==> config.mk <==
export PLATFORM = asap7
export DESIGN_NAME = uart_cmd_rx
export DESIGN_NICKNAME = d
export VERILOG_FILES = /design/src/rtl/uart_pkg.sv /design/src/rtl/uart_rx_byte.sv /design/src/rtl/uart_cmd_rx.sv
export SDC_FILE = /design/constraint.sdc
export NUM_CORES = 1
export LEC_CHECK = 0
export ABC_AREA = 1
export BUFFER_PORTS_ARGS = -buffer_cell BUFx2_ASAP7_75t_R
export CAP_MARGIN = 15
export CORE_AREA = 2 2 17.3 17.5
export CORNER = TC
export CTS_CLUSTER_SIZE = 14
export DETAILED_ROUTE_END_ITERATION = 8
export DIE_AREA = 0 0 19.3 19.5
export RECOVER_POWER = 25
export SKIP_LAST_GASP = 1
export SLEW_MARGIN = 20
export SYNTH_ARGS = -nofsm -noshare
export SYNTH_HDL_FRONTEND = slang
export SYNTH_SLANG_ARGS = --single-unit
==> constraint.sdc <==
# times in ps, capacitances in fF
create_clock -name clock -period 560 [get_ports clock]
set_clock_uncertainty 10 [all_clocks]
set_input_delay 0 -clock clock [delete_from_list [all_inputs] [get_ports clock]]
set_output_delay 0 -clock clock [all_outputs]
set_load 2 [all_outputs]
==> src/rtl/uart_pkg.sv <==
// Shared constants for the serial command receiver: frame tag and FSM encodings.
package uart_pkg;

  // Upper five bits of a valid header byte; the low three carry the opcode.
  localparam logic [4:0] CMD_TAG = 5'b10100;

  // Byte receiver states.
  localparam logic [1:0] RX_IDLE  = 2'd0;
  localparam logic [1:0] RX_START = 2'd1;
  localparam logic [1:0] RX_DATA  = 2'd2;
  localparam logic [1:0] RX_STOP  = 2'd3;

  // Frame assembler states.
  localparam logic [1:0] AS_HDR = 2'd0;
  localparam logic [1:0] AS_OPA = 2'd1;
  localparam logic [1:0] AS_OPB = 2'd2;

  function automatic logic is_hdr(input logic [7:0] d);
    return d[7:3] == CMD_TAG;
  endfunction

endpackage

==> src/rtl/uart_rx_byte.sv <==
// 8N1 byte receiver: two-flop synchronizer, falling-edge start detect,
// mid-bit sampling, one-cycle byte_valid / frame_err strobes.
module uart_rx_byte #(
  parameter int CLKS_PER_BIT = 104
) (
  input  logic       clock,
  input  logic       reset,
  input  logic       ena,
  input  logic       rx,
  output logic [7:0] data,
  output logic       byte_valid,
  output logic       frame_err,
  output logic       busy
);
  import uart_pkg::*;

  localparam int             CW   = $clog2(CLKS_PER_BIT);
  localparam logic [CW-1:0]  HALF = CW'(CLKS_PER_BIT / 2 - 1);
  localparam logic [CW-1:0]  LAST = CW'(CLKS_PER_BIT - 1);

  logic          sync1, rxs, rxs_d;
  logic [1:0]    state;
  logic [CW-1:0] cnt;
  logic [2:0]    bit_idx;
  logic [7:0]    shreg;
  logic          stop_wait;   // bad stop seen, waiting for the line to go idle

  // Synchronizer plus one extra stage for falling-edge detection; all idle high.
  always_ff @(posedge clock) begin
    if (reset) begin
      sync1 <= 1'b1;
      rxs   <= 1'b1;
      rxs_d <= 1'b1;
    end else begin
      sync1 <= rx;
      rxs   <= sync1;
      rxs_d <= rxs;
    end
  end

  // Byte FSM: start qualify at half bit, then sample every full bit period.
  always_ff @(posedge clock) begin
    if (reset) begin
      state      <= RX_IDLE;
      cnt        <= '0;
      bit_idx    <= '0;
      shreg      <= '0;
      stop_wait  <= 1'b0;
      byte_valid <= 1'b0;
      frame_err  <= 1'b0;
    end else if (!ena) begin
      state      <= RX_IDLE;
      cnt        <= '0;
      bit_idx    <= '0;
      stop_wait  <= 1'b0;
      byte_valid <= 1'b0;
      frame_err  <= 1'b0;
    end else begin
      byte_valid <= 1'b0;
      frame_err  <= 1'b0;
      case (state)
        RX_IDLE: begin
          if (rxs_d && !rxs) begin
            state <= RX_START;
            cnt   <= '0;
          end
        end
        RX_START: begin
          if (cnt == HALF) begin
            cnt     <= '0;
            bit_idx <= '0;
            state   <= rxs ? RX_IDLE : RX_DATA;   // high at mid-start = glitch
          end else begin
            cnt <= cnt + 1'b1;
          end
        end
        RX_DATA: begin
          if (cnt == LAST) begin
            cnt     <= '0;
            shreg   <= {rxs, shreg[7:1]};          // LSB arrives first
            bit_idx <= bit_idx + 3'd1;
            if (bit_idx == 3'd7) state <= RX_STOP;
          end else begin
            cnt <= cnt + 1'b1;
          end
        end
        RX_STOP: begin
          if (stop_wait) begin
            if (rxs) begin
              stop_wait <= 1'b0;
              state     <= RX_IDLE;
            end
          end else if (cnt == LAST) begin
            cnt <= '0;
            if (rxs) begin
              byte_valid <= 1'b1;
              state      <= RX_IDLE;
            end else begin
              frame_err <= 1'b1;
              stop_wait <= 1'b1;
            end
          end else begin
            cnt <= cnt + 1'b1;
          end
        end
        default: state <= RX_IDLE;
      endcase
    end
  end

  assign data = shreg;
  assign busy = (state != RX_IDLE);

endmodule

==> src/rtl/uart_cmd_rx.sv <==
// Serial command receiver: assembles header/A/B byte frames into a registered
// a/b/opcode update with a one-cycle cmd_valid strobe.
module uart_cmd_rx #(
  parameter int CLKS_PER_BIT = 104,
  parameter int TIMEOUT_BITS = 20
) (
  input  logic       clock,
  input  logic       reset,
  input  logic       ena,
  input  logic       rx,
  output logic [7:0] a,
  output logic [7:0] b,
  output logic [2:0] opcode,
  output logic       cmd_valid,
  output logic       frame_err,
  output logic       hdr_err,
  output logic       busy
);
  import uart_pkg::*;

  localparam int            TO_CYCLES = TIMEOUT_BITS * CLKS_PER_BIT;
  localparam int            TW        = $clog2(TO_CYCLES + 1);
  localparam logic [TW-1:0] TO_LAST   = TW'(TO_CYCLES - 1);

  logic [7:0]    rx_data;
  logic          byte_valid, byte_busy;
  logic [1:0]    as_state;
  logic [TW-1:0] tcnt;
  logic          commit;      // B latched; outputs load on the following edge
  logic [7:0]    a_p, b_p;
  logic [2:0]    op_p;

  uart_rx_byte #(.CLKS_PER_BIT(CLKS_PER_BIT)) u_byte (
    .clock      (clock),
    .reset      (reset),
    .ena        (ena),
    .rx         (rx),
    .data       (rx_data),
    .byte_valid (byte_valid),
    .frame_err  (frame_err),
    .busy       (byte_busy)
  );

  // Assembler FSM with mid-frame inter-byte timeout; a byte beats a timeout.
  always_ff @(posedge clock) begin
    if (reset || !ena) begin
      as_state  <= AS_HDR;
      tcnt      <= '0;
      commit    <= 1'b0;
      cmd_valid <= 1'b0;
      hdr_err   <= 1'b0;
    end else begin
      cmd_valid <= 1'b0;
      hdr_err   <= 1'b0;
      if (commit) begin
        commit    <= 1'b0;
        cmd_valid <= 1'b1;
        as_state  <= AS_HDR;
        tcnt      <= '0;
      end else if (frame_err) begin
        as_state <= AS_HDR;
        tcnt     <= '0;
      end else if (byte_valid) begin
        tcnt <= '0;
        case (as_state)
          AS_HDR: begin
            if (is_hdr(rx_data)) as_state <= AS_OPA;
            else                 hdr_err  <= 1'b1;
          end
          AS_OPA:  as_state <= AS_OPB;
          AS_OPB:  commit   <= 1'b1;
          default: as_state <= AS_HDR;
        endcase
      end else if (as_state != AS_HDR) begin
        if (tcnt == TO_LAST) begin
          as_state <= AS_HDR;
          tcnt     <= '0;
        end else begin
          tcnt <= tcnt + 1'b1;
        end
      end
    end
  end

  // Pending frame fields, captured as each byte is accepted.
  always_ff @(posedge clock) begin
    if (reset) begin
      op_p <= '0;
      a_p  <= '0;
      b_p  <= '0;
    end else if (ena && byte_valid && !commit && !frame_err) begin
      case (as_state)
        AS_HDR:  op_p <= rx_data[2:0];
        AS_OPA:  a_p  <= rx_data;
        AS_OPB:  b_p  <= rx_data;
        default: ;
      endcase
    end
  end

  // Output registers: updated only on a completed frame, held across ena low.
  always_ff @(posedge clock) begin
    if (reset) begin
      a      <= '0;
      b      <= '0;
      opcode <= '0;
    end else if (ena && commit) begin
      a      <= a_p;
      b      <= b_p;
      opcode <= op_p;
    end
  end

  // Registered busy; trails the FSM states by one cycle.
  always_ff @(posedge clock) begin
    if (reset || !ena) busy <= 1'b0;
    else               busy <= byte_busy || (as_state != AS_HDR) || commit;
  end

endmodule

==> impl_metrics.env, run 1 <==
export IMPL_status="finished clean"
export IMPL_overflow=0
export IMPL_reg2regPathDepth=6
export IMPL_critPathCaptureType="flop"
export IMPL_cellLeakagePower_nw=57.7
export IMPL_h_tree_depth=3
export IMPL_finalSetupTns_ps=0
export IMPL_routedWlPerCell_um=1.53
export IMPL_pwr_share_clk=0.391
export IMPL_clock_sinks=82
export IMPL_vias=3545
export IMPL_syn_area_sq_um=57.6
export IMPL_grt_pass1_wl_um=1570
export IMPL_grt_pass1_vias=3400
export IMPL_insertion_delay_ps=66
export IMPL_p_int_uw=233
export IMPL_post_place_ws_ps=260
export IMPL_post_route_period_util=0.537
export IMPL_route_detailed_drc=0
export IMPL_period_needed_ps=301
export IMPL_seq_area_frac_synth=0.415
export IMPL_yosys_top_cells_area="DFFHQNx1 (42%), NAND2x1 (9.0%), OA211x2 (7.5%)"
export IMPL_syn_avg_cell_area_sq_um=0.126
export IMPL_fin_ws_ps=259
export IMPL_worst_setup_path_start_kind="flop"
export IMPL_clk_path_buf_depth=2
export IMPL_tightest_slew_ps=166
export IMPL_syn_inst=457
export IMPL_syn_nets=461
export IMPL_cts_root_buffer="BUFx4"
export IMPL_start_util=0.250
export IMPL_cts_resized=0
export IMPL_diodes=0
export IMPL_cts_made_buffers=9
export IMPL_place_gp_congestion=0.525
export IMPL_ff2ff_setup_slack_ps=259
export IMPL_worstPathRequired_ps=606
export IMPL_async_reset_ff_frac=0
export IMPL_synthMostInstantiatedCell="INVx1"
export IMPL_hold_path_class="input port to flop"
export IMPL_ant_nets=0
export IMPL_vdd_drop_max_mv=1.14
export IMPL_die_area_sq_um=376
export IMPL_rsz0062_at_grt="no"
export IMPL_arrival_ps=347
export IMPL_ys_types=31
export IMPL_wl_m3_um=453
export IMPL_crit_end="u_byte.data[3]"
export IMPL_timing_rr_end="u_byte.data[3]"
export IMPL_num_io_pins=27
export IMPL_crit_type="flop to flop"
export IMPL_wl_m2_um=398
export IMPL_setup_viol_count_final=0
export IMPL_drive_gt1_frac=0.281
export IMPL_dp_hpwl_um=682
export IMPL_p_comb_frac=0.052
export IMPL_startpoint="u_byte.cnt[2]"
export IMPL_synth_largest_area_cell="DFFHQNx1"
export IMPL_power_density_nw_per_um2=4850
export IMPL_relSlewSlack=0.481
export IMPL_holdWs_ps=1.82
export IMPL_post_cts_setup_buffers=0
export IMPL_avgViaCountPerCell=5.85
export IMPL_std_cell_rows=56
export IMPL_ys_flop_type="DFFHQNx1"
export IMPL_placed_area_sq_um=61.3
export IMPL_path_clk_slew_ps=28
export IMPL_track_usage=0.0315
export IMPL_nets=493
export IMPL_seqPwrFrac=0.558
export IMPL_core_sq_um=230
export IMPL_finalHoldViolations=0
export IMPL_stdcell_area_sq_um=64.3
export IMPL_synth_common_cells="INVx1 (85), DFFHQNx1 (82), NAND2x1 (59)"
export IMPL_finalWirelength_um=927
export IMPL_top_layer_used="M5"
export IMPL_area_growth_pct=11.6
export IMPL_synth_top_area_frac=0.415
export IMPL_total_power_uw=312
export IMPL_path_max_fanout=17
export IMPL_grt_max_degree=42
export IMPL_wl_m4_um=51
export IMPL_first_pass_iters=4
export IMPL_final_max_slew_viol_count=0
export IMPL_timing_fmax_ghz=3.33
export IMPL_die_x_um=19.3
export IMPL_ys_ff_latch=82
export IMPL_die_h_um=19.5
export IMPL_cts_tree="done"
export IMPL_maxCapViolations=0
export IMPL_switchingPower_uw=79.1
export IMPL_drt_initial_drc_count=76
export IMPL_p_sw_frac=0.254
export IMPL_yosys_warnings=1
export IMPL_reg2reg_from="u_byte.cnt[2]"
export IMPL_portBuffers=26
## metrics by stage
step | util | cells
2_1_floorplan | - | 457
3_3_place_gp | 0.266 | 579
3_5_place_dp | 0.266 | 579
4_1_cts | 0.279 | 606
5_1_grt | 0.279 | 606
6_report | 0.279 | 606
## placed cells by master, fill, tap and decap left out, types with 2 or more instances in the layout
cell type   n
NAND2x2     5
BUFx4       9
OA211x2    37
INVx1      85
NAND3x1    19
BUFx2      38
INVx5       2
NOR2x1     37
NOR2x2      4
XNOR2x2     2
INVx2       5
AO21x1     15
OAI21x1    11
NOR3x1      2
AND3x1     17
OA21x2     17
NAND2x1    59
DFFHQNx1   82
AND2x2     10
AND4x1      2
AOI21x1    19
OR3x1       3
INVx3       3
## final cells by class
cell class / count / area [sq um]
clock buffer: 11 / 1.43
clock inverter: 5 / 0.744
fill: 1008 / 166
inverter: 92 / 4.16
multi-input combinational: 266 / 28.0
sequential: 82 / 23.9
tap: 112 / 3.27
timing repair buffer: 38 / 2.78
## power by group through the flow
stage          clock [mW]  combinational, mW  sequential, mW
2_1_floorplan           0             0.0146           0.181
3_3_place_gp            0             0.0148           0.181
3_5_place_dp            0             0.0150           0.181
4_1_cts             0.124             0.0162           0.174
5_1_grt             0.130             0.0170           0.174
6_report            0.122             0.0161           0.174
## how the worst min path moves through the flow
stage	cells past startpoint	slack, ps	endpoint	startpoint
2_1_floorplan	1	0.1	u_byte.sync1	rx
3_3_place_gp	2	17	u_byte.sync1	rx
3_5_place_dp	2	17	u_byte.sync1	rx
4_1_cts	5	0.3	u_byte.bit_idx[2]	ena
5_1_grt	5	1	u_byte.bit_idx[2]	ena
6_report	5	2	u_byte.bit_idx[2]	ena
## worst max-delay path: stages, from the launching register on
cell and delay [ps]:
DFFHQNx1 67, INVx1 24, AND2x4 29, AND3x1 93
NAND3x1 24, AOI21x1 16, BUFx2 21
## cell families (layout without fill, tap and decap cells)
kind of cell / count (synthesis) / in the layout / share of synthesized area
and+or+nand+nor: 162 / 162 / 0.284
buffers and inverters: 109 / 146 / 0.0985
AOI/OAI and AO/OA: 101 / 101 / 0.194
DFF: 82 / 82 / 0.415
xor gates and xnor gates: 3 / 3 / 0.00861
## flip-flops by register name (all words and copies together) (netlist names), 2 cells and up
name / cells
a: 8
a_p: 8
u_byte.cnt: 7
u_byte.state: 2
op_p: 3
b_p: 8
b: 8
as_state: 2
u_byte.data: 8
tcnt: 12
u_byte.bit_idx: 3
opcode: 3
## routing by layer
layer	vias to the layer above	GRT usage
M1	1516	-
M6	0	0
M4	29	0.0124
M5	0	0.0106
M7	-	0
M3	104	0.0611
M2	1896	0.0701
## what timing repair did
item	4_1_cts	5_1_grt
hold endpoints to repair	20	0
hold buffers	11	0
setup endpoints to repair	0	0
(Power assumes the default switching activity.)
==> run 2, diff against run 1 <==
==> constraint.sdc (replaced) <==
# times in ps, capacitances in fF
create_clock -name clock -period 300 [get_ports clock]
set_clock_uncertainty 10 [all_clocks]
set_input_delay 0 -clock clock [delete_from_list [all_inputs] [get_ports clock]]
set_output_delay 0 -clock clock [all_outputs]
set_load 2 [all_outputs]
==> run 2 against run 1 <==
Compared with the run above: first-iteration DRC count down 13%; critical path depth up 1; count of clock-buffer cells in the layout up 1; global-route usage about the same; core utilization up 0.37 points; final cell count up 0.99%; fmax up 9.9%; largest cell class unchanged; highest routed layer unchanged.
==> impl_metrics.env, run 2 (synthesis results as in run 1) <==
export IMPL_crit_type="flop to flop"
export IMPL_timing_fmax_ghz=3.66
export IMPL_die_h_um=19.5
export IMPL_placed_area_sq_um=62.0
export IMPL_core_sq_um=230
export IMPL_wl_m3_um=459
export IMPL_insertion_delay_ps=67
export IMPL_layout_commonest_cell="INVx1"
export IMPL_route_detailed_drc=0
export IMPL_die_area_sq_um=376
export IMPL_status="finished clean"
export IMPL_place_gp_congestion=0.540
export IMPL_hp_start="ena"
export IMPL_critPathCaptureType="flop"
export IMPL_worst_setup_path_start_kind="flop"
export IMPL_post_route_period_util=0.911
export IMPL_drive_gt1_frac=0.288
export IMPL_maxCapViolations=0
export IMPL_post_cts_setup_buffers=0
export IMPL_std_cell_rows=56
export IMPL_nets=499
export IMPL_path_clk_slew_ps=28
export IMPL_num_io_pins=27
export IMPL_reg2reg_from="u_byte.state[1]"
export IMPL_vias=3569
export IMPL_setup_viol_count_final=0
export IMPL_cellLeakagePower_nw=59.3
export IMPL_finalHoldViolations=0
export IMPL_h_tree_depth=3
export IMPL_final_cell_mix="INVx1 (86), DFFHQNx1 (82), NAND2x1 (59)"
export IMPL_relSlewSlack=0.619
export IMPL_cts_tree="done"
export IMPL_p_sw_frac=0.239
export IMPL_seqPwrFrac=0.527
export IMPL_post_place_ws_ps=29.1
export IMPL_clock_sinks=82
export IMPL_wl_m2_um=396
export IMPL_avgViaCountPerCell=5.83
export IMPL_power_density_nw_per_um2=9440
export IMPL_grt_pass1_vias=3480
export IMPL_ant_nets=0
export IMPL_whs_endpoint="u_byte.state[0]"
export IMPL_vdd_drop_max_mv=2.39
export IMPL_path_max_fanout=7
export IMPL_largest_register_ffs=12
export IMPL_p_int_uw=468
export IMPL_dp_hpwl_um=706
export IMPL_finalSetupTns_ps=0
export IMPL_top_layer_used="M5"
export IMPL_worstHoldPathCells=5
export IMPL_drt_initial_drc_count=66
export IMPL_period_needed_ps=273
export IMPL_finalWirelength_um=936
export IMPL_area_growth_pct=13.1
export IMPL_start_util=0.250
export IMPL_die_x_um=19.3
export IMPL_ff2ff_setup_slack_ps=27
export IMPL_clk_path_buf_depth=2
export IMPL_grt_max_degree=41
export IMPL_hold_path_class="input port to flop"
export IMPL_p_comb_frac=0.051
export IMPL_wl_m4_um=57
export IMPL_grt_pass1_wl_um=1580
export IMPL_final_max_slew_viol_count=0
export IMPL_pwr_share_clk=0.422
export IMPL_top_register="tcnt"
export IMPL_routedWlPerCell_um=1.53
export IMPL_track_usage=0.0317
export IMPL_worstPathRequired_ps=345
export IMPL_overflow=0
export IMPL_first_pass_iters=3
export IMPL_reg2regPathDepth=7
export IMPL_timing_rr_end="u_byte.bit_idx[1]"
export IMPL_arrival_ps=319
export IMPL_stdcell_area_sq_um=65.2
export IMPL_fin_ws_ps=26.6
export IMPL_tightest_slew_ps=122
export IMPL_switchingPower_uw=147
export IMPL_rsz0062_at_grt="no"
export IMPL_cts_root_buffer="BUFx4"
export IMPL_cts_made_buffers=9
export IMPL_diodes=0
export IMPL_portBuffers=26
## run 2: cell count changes in the layout (fill, tap and decap cells not counted)
cell,delta
BUFx24,+1
INVx1,+1
INVx3,-1
BUFx3,+5
BUFx4f,+1
INVx5,-1
## run 2: worst max path at each step
stage	startpoint	endpoint	slack, ps
global route	u_byte.state[1]	u_byte.bit_idx[1]	10
finish	u_byte.state[1]	u_byte.bit_idx[1]	27
global placement	u_byte.state[1]	u_byte.bit_idx[1]	34
detailed placement	u_byte.state[1]	u_byte.bit_idx[1]	29
CTS	u_byte.state[1]	u_byte.bit_idx[1]	26
floorplan	as_state[0]	a_p[6]	57
## run 2: cell type report
cell class | instances | area, sq um
tap | 112 | 3.27
timing repair buffer | 44 | 3.30
inverter | 92 | 4.13
multi-input combinational | 266 | 28.0
clock buffer | 12 | 1.91
sequential | 82 | 23.9
fill | 1040 | 165
clock inverter | 4 | 0.642
## run 2: per-stage QoR
| step | cells | util | hold slack [ps] | power (mW) |
|---|---|---|---|---|
| 2_1_floorplan | 457 | - | 0.124 | 0.364 |
| 3_3_place_gp | 586 | 0.269 | 16.9 | 0.368 |
| 3_5_place_dp | 586 | 0.269 | 16.9 | 0.368 |
| 4_1_cts | 612 | 0.283 | 2.11 | 0.620 |
| 5_1_grt | 612 | 0.283 | 3.19 | 0.632 |
| 6_report | 612 | 0.283 | 4.09 | 0.615 |
## run 2: metal layers
layer  track usage  vias up
M4          0.0116       33
M5          0.0120        0
M6               0        0
M3          0.0615      108
M2          0.0698     1899
M1               -     1529
M7               0        -
## run 2: power by group through the flow
stage | registers [mW] | logic [mW] | clock network (mW)
floorplan | 0.337 | 0.0273 | 0
global placement | 0.338 | 0.0292 | 0
CTS | 0.324 | 0.0316 | 0.264
detailed placement | 0.338 | 0.0294 | 0
finish | 0.324 | 0.0312 | 0.260
global route | 0.324 | 0.0329 | 0.275
## run 2: timing repair
action | CTS | global route
hold endpoints to repair | 21 | 0
hold buffers | 10 | 0
resized for setup | 0 | 0
## run 2: critical path: stages, from the launching register on
cell and delay, ps:
DFFHQNx1 90, INVx2 25, NOR2x1 24, INVx1 19, NOR3x1 27, NOR2x1 28
OAI21x1 15, AND2x2 21
==> run 3, diff against run 2 <==
--- a/config.mk
+++ b/config.mk
@@ -10,9 +10,11 @@
 export CAP_MARGIN = 15
 export CORE_AREA = 2 2 17.3 17.5
 export CORNER = TC
+export CTS_BUF_LIST = BUFx16f_ASAP7_75t_R
 export CTS_CLUSTER_SIZE = 14
 export DETAILED_ROUTE_END_ITERATION = 8
 export DIE_AREA = 0 0 19.3 19.5
+export PLACE_DENSITY_LB_ADDON = 0.08
 export RECOVER_POWER = 25
 export SKIP_LAST_GASP = 1
 export SLEW_MARGIN = 20
==> run 3 against run 2 <==
Compared with the run above: first-iteration DRC count increased by 47%; worst setup slack better by 4.0 ps; via count decreased by 0.56%; global-route usage rose by 0.31 points; register-to-register slack gained 4 ps; critical path depth unchanged; critical path type unchanged; largest cell class unchanged; highest routed layer unchanged.
==> impl_metrics.env, run 3 (synthesis results as in run 1) <==
export IMPL_maxCapViolations=0
export IMPL_final_cell_mix="INVx1 (86), DFFHQNx1 (82), NAND2x1 (59)"
export IMPL_ant_nets=0
export IMPL_finalHoldViolations=0
export IMPL_timing_fmax_ghz=3.71
export IMPL_critPathCaptureType="flop"
export IMPL_tightest_slew_ps=127
export IMPL_finalWirelength_um=1050
export IMPL_reg2reg_from="u_byte.state[1]"
export IMPL_worstHoldPathCells=4
export IMPL_top_register="tcnt"
export IMPL_h_tree_depth=3
export IMPL_switchingPower_uw=175
export IMPL_n_fill_cell=1106
export IMPL_finalSetupTns_ps=0
export IMPL_post_cts_setup_buffers=0
export IMPL_power_density_nw_per_um2=11300
export IMPL_setup_viol_count_final=0
export IMPL_critPathMaxStageDelay_ps=85
export IMPL_grt_pass1_vias=3386
export IMPL_nets=495
export IMPL_hp_start="ena"
export IMPL_worst_setup_path_start_kind="flop"
export IMPL_clk_path_buf_depth=2
export IMPL_drt_initial_drc_count=97
export IMPL_cts_resized=0
export IMPL_path_cells="INVx2 > NOR2x1 > INVx1 > NOR3x1 > NOR2x1 > OAI21x1 > AND2x2"
export IMPL_cellLeakagePower_nw=61.8
export IMPL_overflow=0
export IMPL_route_detailed_drc=0
export IMPL_timing_rr_end="u_byte.bit_idx[1]"
export IMPL_p_sw_frac=0.233
export IMPL_crit_type="flop to flop"
export IMPL_start_util=0.250
export IMPL_portBuffers=26
export IMPL_vias=3549
export IMPL_area_growth_pct=15.1
export IMPL_cts_made_buffers=9
export IMPL_clock_sinks=82
export IMPL_drive_gt1_frac=0.282
export IMPL_die_area_sq_um=376
export IMPL_status="finished clean"
export IMPL_first_pass_iters=4
export IMPL_arrival_ps=295
export IMPL_dp_hpwl_um=747
export IMPL_rsz0062_at_grt="no"
export IMPL_layout_commonest_cell="INVx1"
export IMPL_track_usage=0.0348
export IMPL_insertion_delay_ps=49
export IMPL_pwr_share_clk=0.521
export IMPL_crit_top_cell="NOR2x1"
export IMPL_core_sq_um=230
export IMPL_stdcell_area_sq_um=66.3
export IMPL_holdBufCountCts=5
export IMPL_std_cell_rows=56
export IMPL_critical_path_buf_inv_count=2
export IMPL_whs_endpoint="u_byte.cnt[3]"
export IMPL_cts_root_buffer="BUFx16f"
export IMPL_die_x_um=19.3
export IMPL_utilization=0.288
export IMPL_relSlewSlack=0.603
export IMPL_worst_path_dominant_cell_family="simple AND/OR/NAND/NOR gates"
export IMPL_final_max_slew_viol_count=0
export IMPL_routedWlPerCell_um=1.72
export IMPL_worst_path_max_delay_cell="DFFHQNx1"
export IMPL_cts_tree="done"
export IMPL_path_clk_slew_ps=12
export IMPL_vdd_drop_max_mv=3.66
export IMPL_post_route_period_util=0.898
export IMPL_reg2regPathDepth=7
export IMPL_diodes=0
export IMPL_period_needed_ps=269
export IMPL_ff2ff_setup_slack_ps=31
export IMPL_worstPathRequired_ps=326
export IMPL_grt_pass1_wl_um=1680
export IMPL_place_gp_congestion=0.514
export IMPL_largest_register_ffs=12
export IMPL_placed_area_sq_um=62.0
export IMPL_path_max_fanout=7
export IMPL_num_io_pins=27
export IMPL_hold_path_class="input port to flop"
export IMPL_avgViaCountPerCell=5.84
export IMPL_p_int_uw=577
export IMPL_grt_max_degree=41
export IMPL_p_comb_frac=0.041
export IMPL_die_h_um=19.5
export IMPL_seqPwrFrac=0.439
==> run 3: power by group through the flow <==
stage          clock network [mW]  logic [mW]  registers [mW]
2_1_floorplan                   0      0.0273           0.337
3_3_place_gp                    0      0.0303           0.338
3_5_place_dp                    0      0.0301           0.338
4_1_cts                     0.399      0.0314           0.330
5_1_grt                     0.411      0.0326           0.329
6_report                    0.392      0.0305           0.330
==> run 3: per-layer routing <==
layer  vias up  wire length, um  global-route usage
M2        1911              481              0.0807
M4          30               48              0.0124
M1        1521                -                   -
M3          87              494              0.0665
M6           0                0                   0
M5           0               22              0.0103
M7           -                0                   0
==> run 3: worst max path at each step <==
stage	startpoint	end	slack (ps)	cells after the start
floorplan	as_state[0]	a_p[6]	57	6
global placement	u_byte.state[1]	u_byte.bit_idx[1]	32	7
detailed placement	u_byte.state[0]	u_byte.cnt[4]	29	7
CTS	u_byte.state[0]	u_byte.bit_idx[1]	31	7
global route	u_byte.state[1]	u_byte.bit_idx[1]	20	7
finish	u_byte.state[1]	u_byte.bit_idx[1]	31	7
==> run 3: through the flow <==
stage	instances	worst slack [ps]	power (mW)	hold WS (ps)
6_report	608	30.6	0.752	8.12
3_5_place_dp	587	28.6	0.369	17.0
4_1_cts	608	31.2	0.760	5.98
2_1_floorplan	457	56.5	0.364	0.124
3_3_place_gp	587	31.9	0.369	16.8
5_1_grt	608	19.9	0.773	8.96
==> run 3: worst register-to-register path, stage by stage (launching register included) <==
cell and delay [ps]:
DFFHQNx1 85, INVx2 27, NOR2x1 25, INVx1 20
NOR3x1 26, NOR2x1 27, OAI21x1 15, AND2x2 21
==> run 3: layout make-up <==
cell class	instances	area [sq um]	share of cell area
Inverter	92	4.13	0.0622
Clock inverter	6	0.758	0.0114
Timing Repair Buffer	40	3.02	0.0455
Multi-Input combinational cell	266	28.0	0.423
Sequential cell	82	23.9	0.361
Clock buffer	10	3.21	0.0484
Tap cell	112	3.27	0.0493
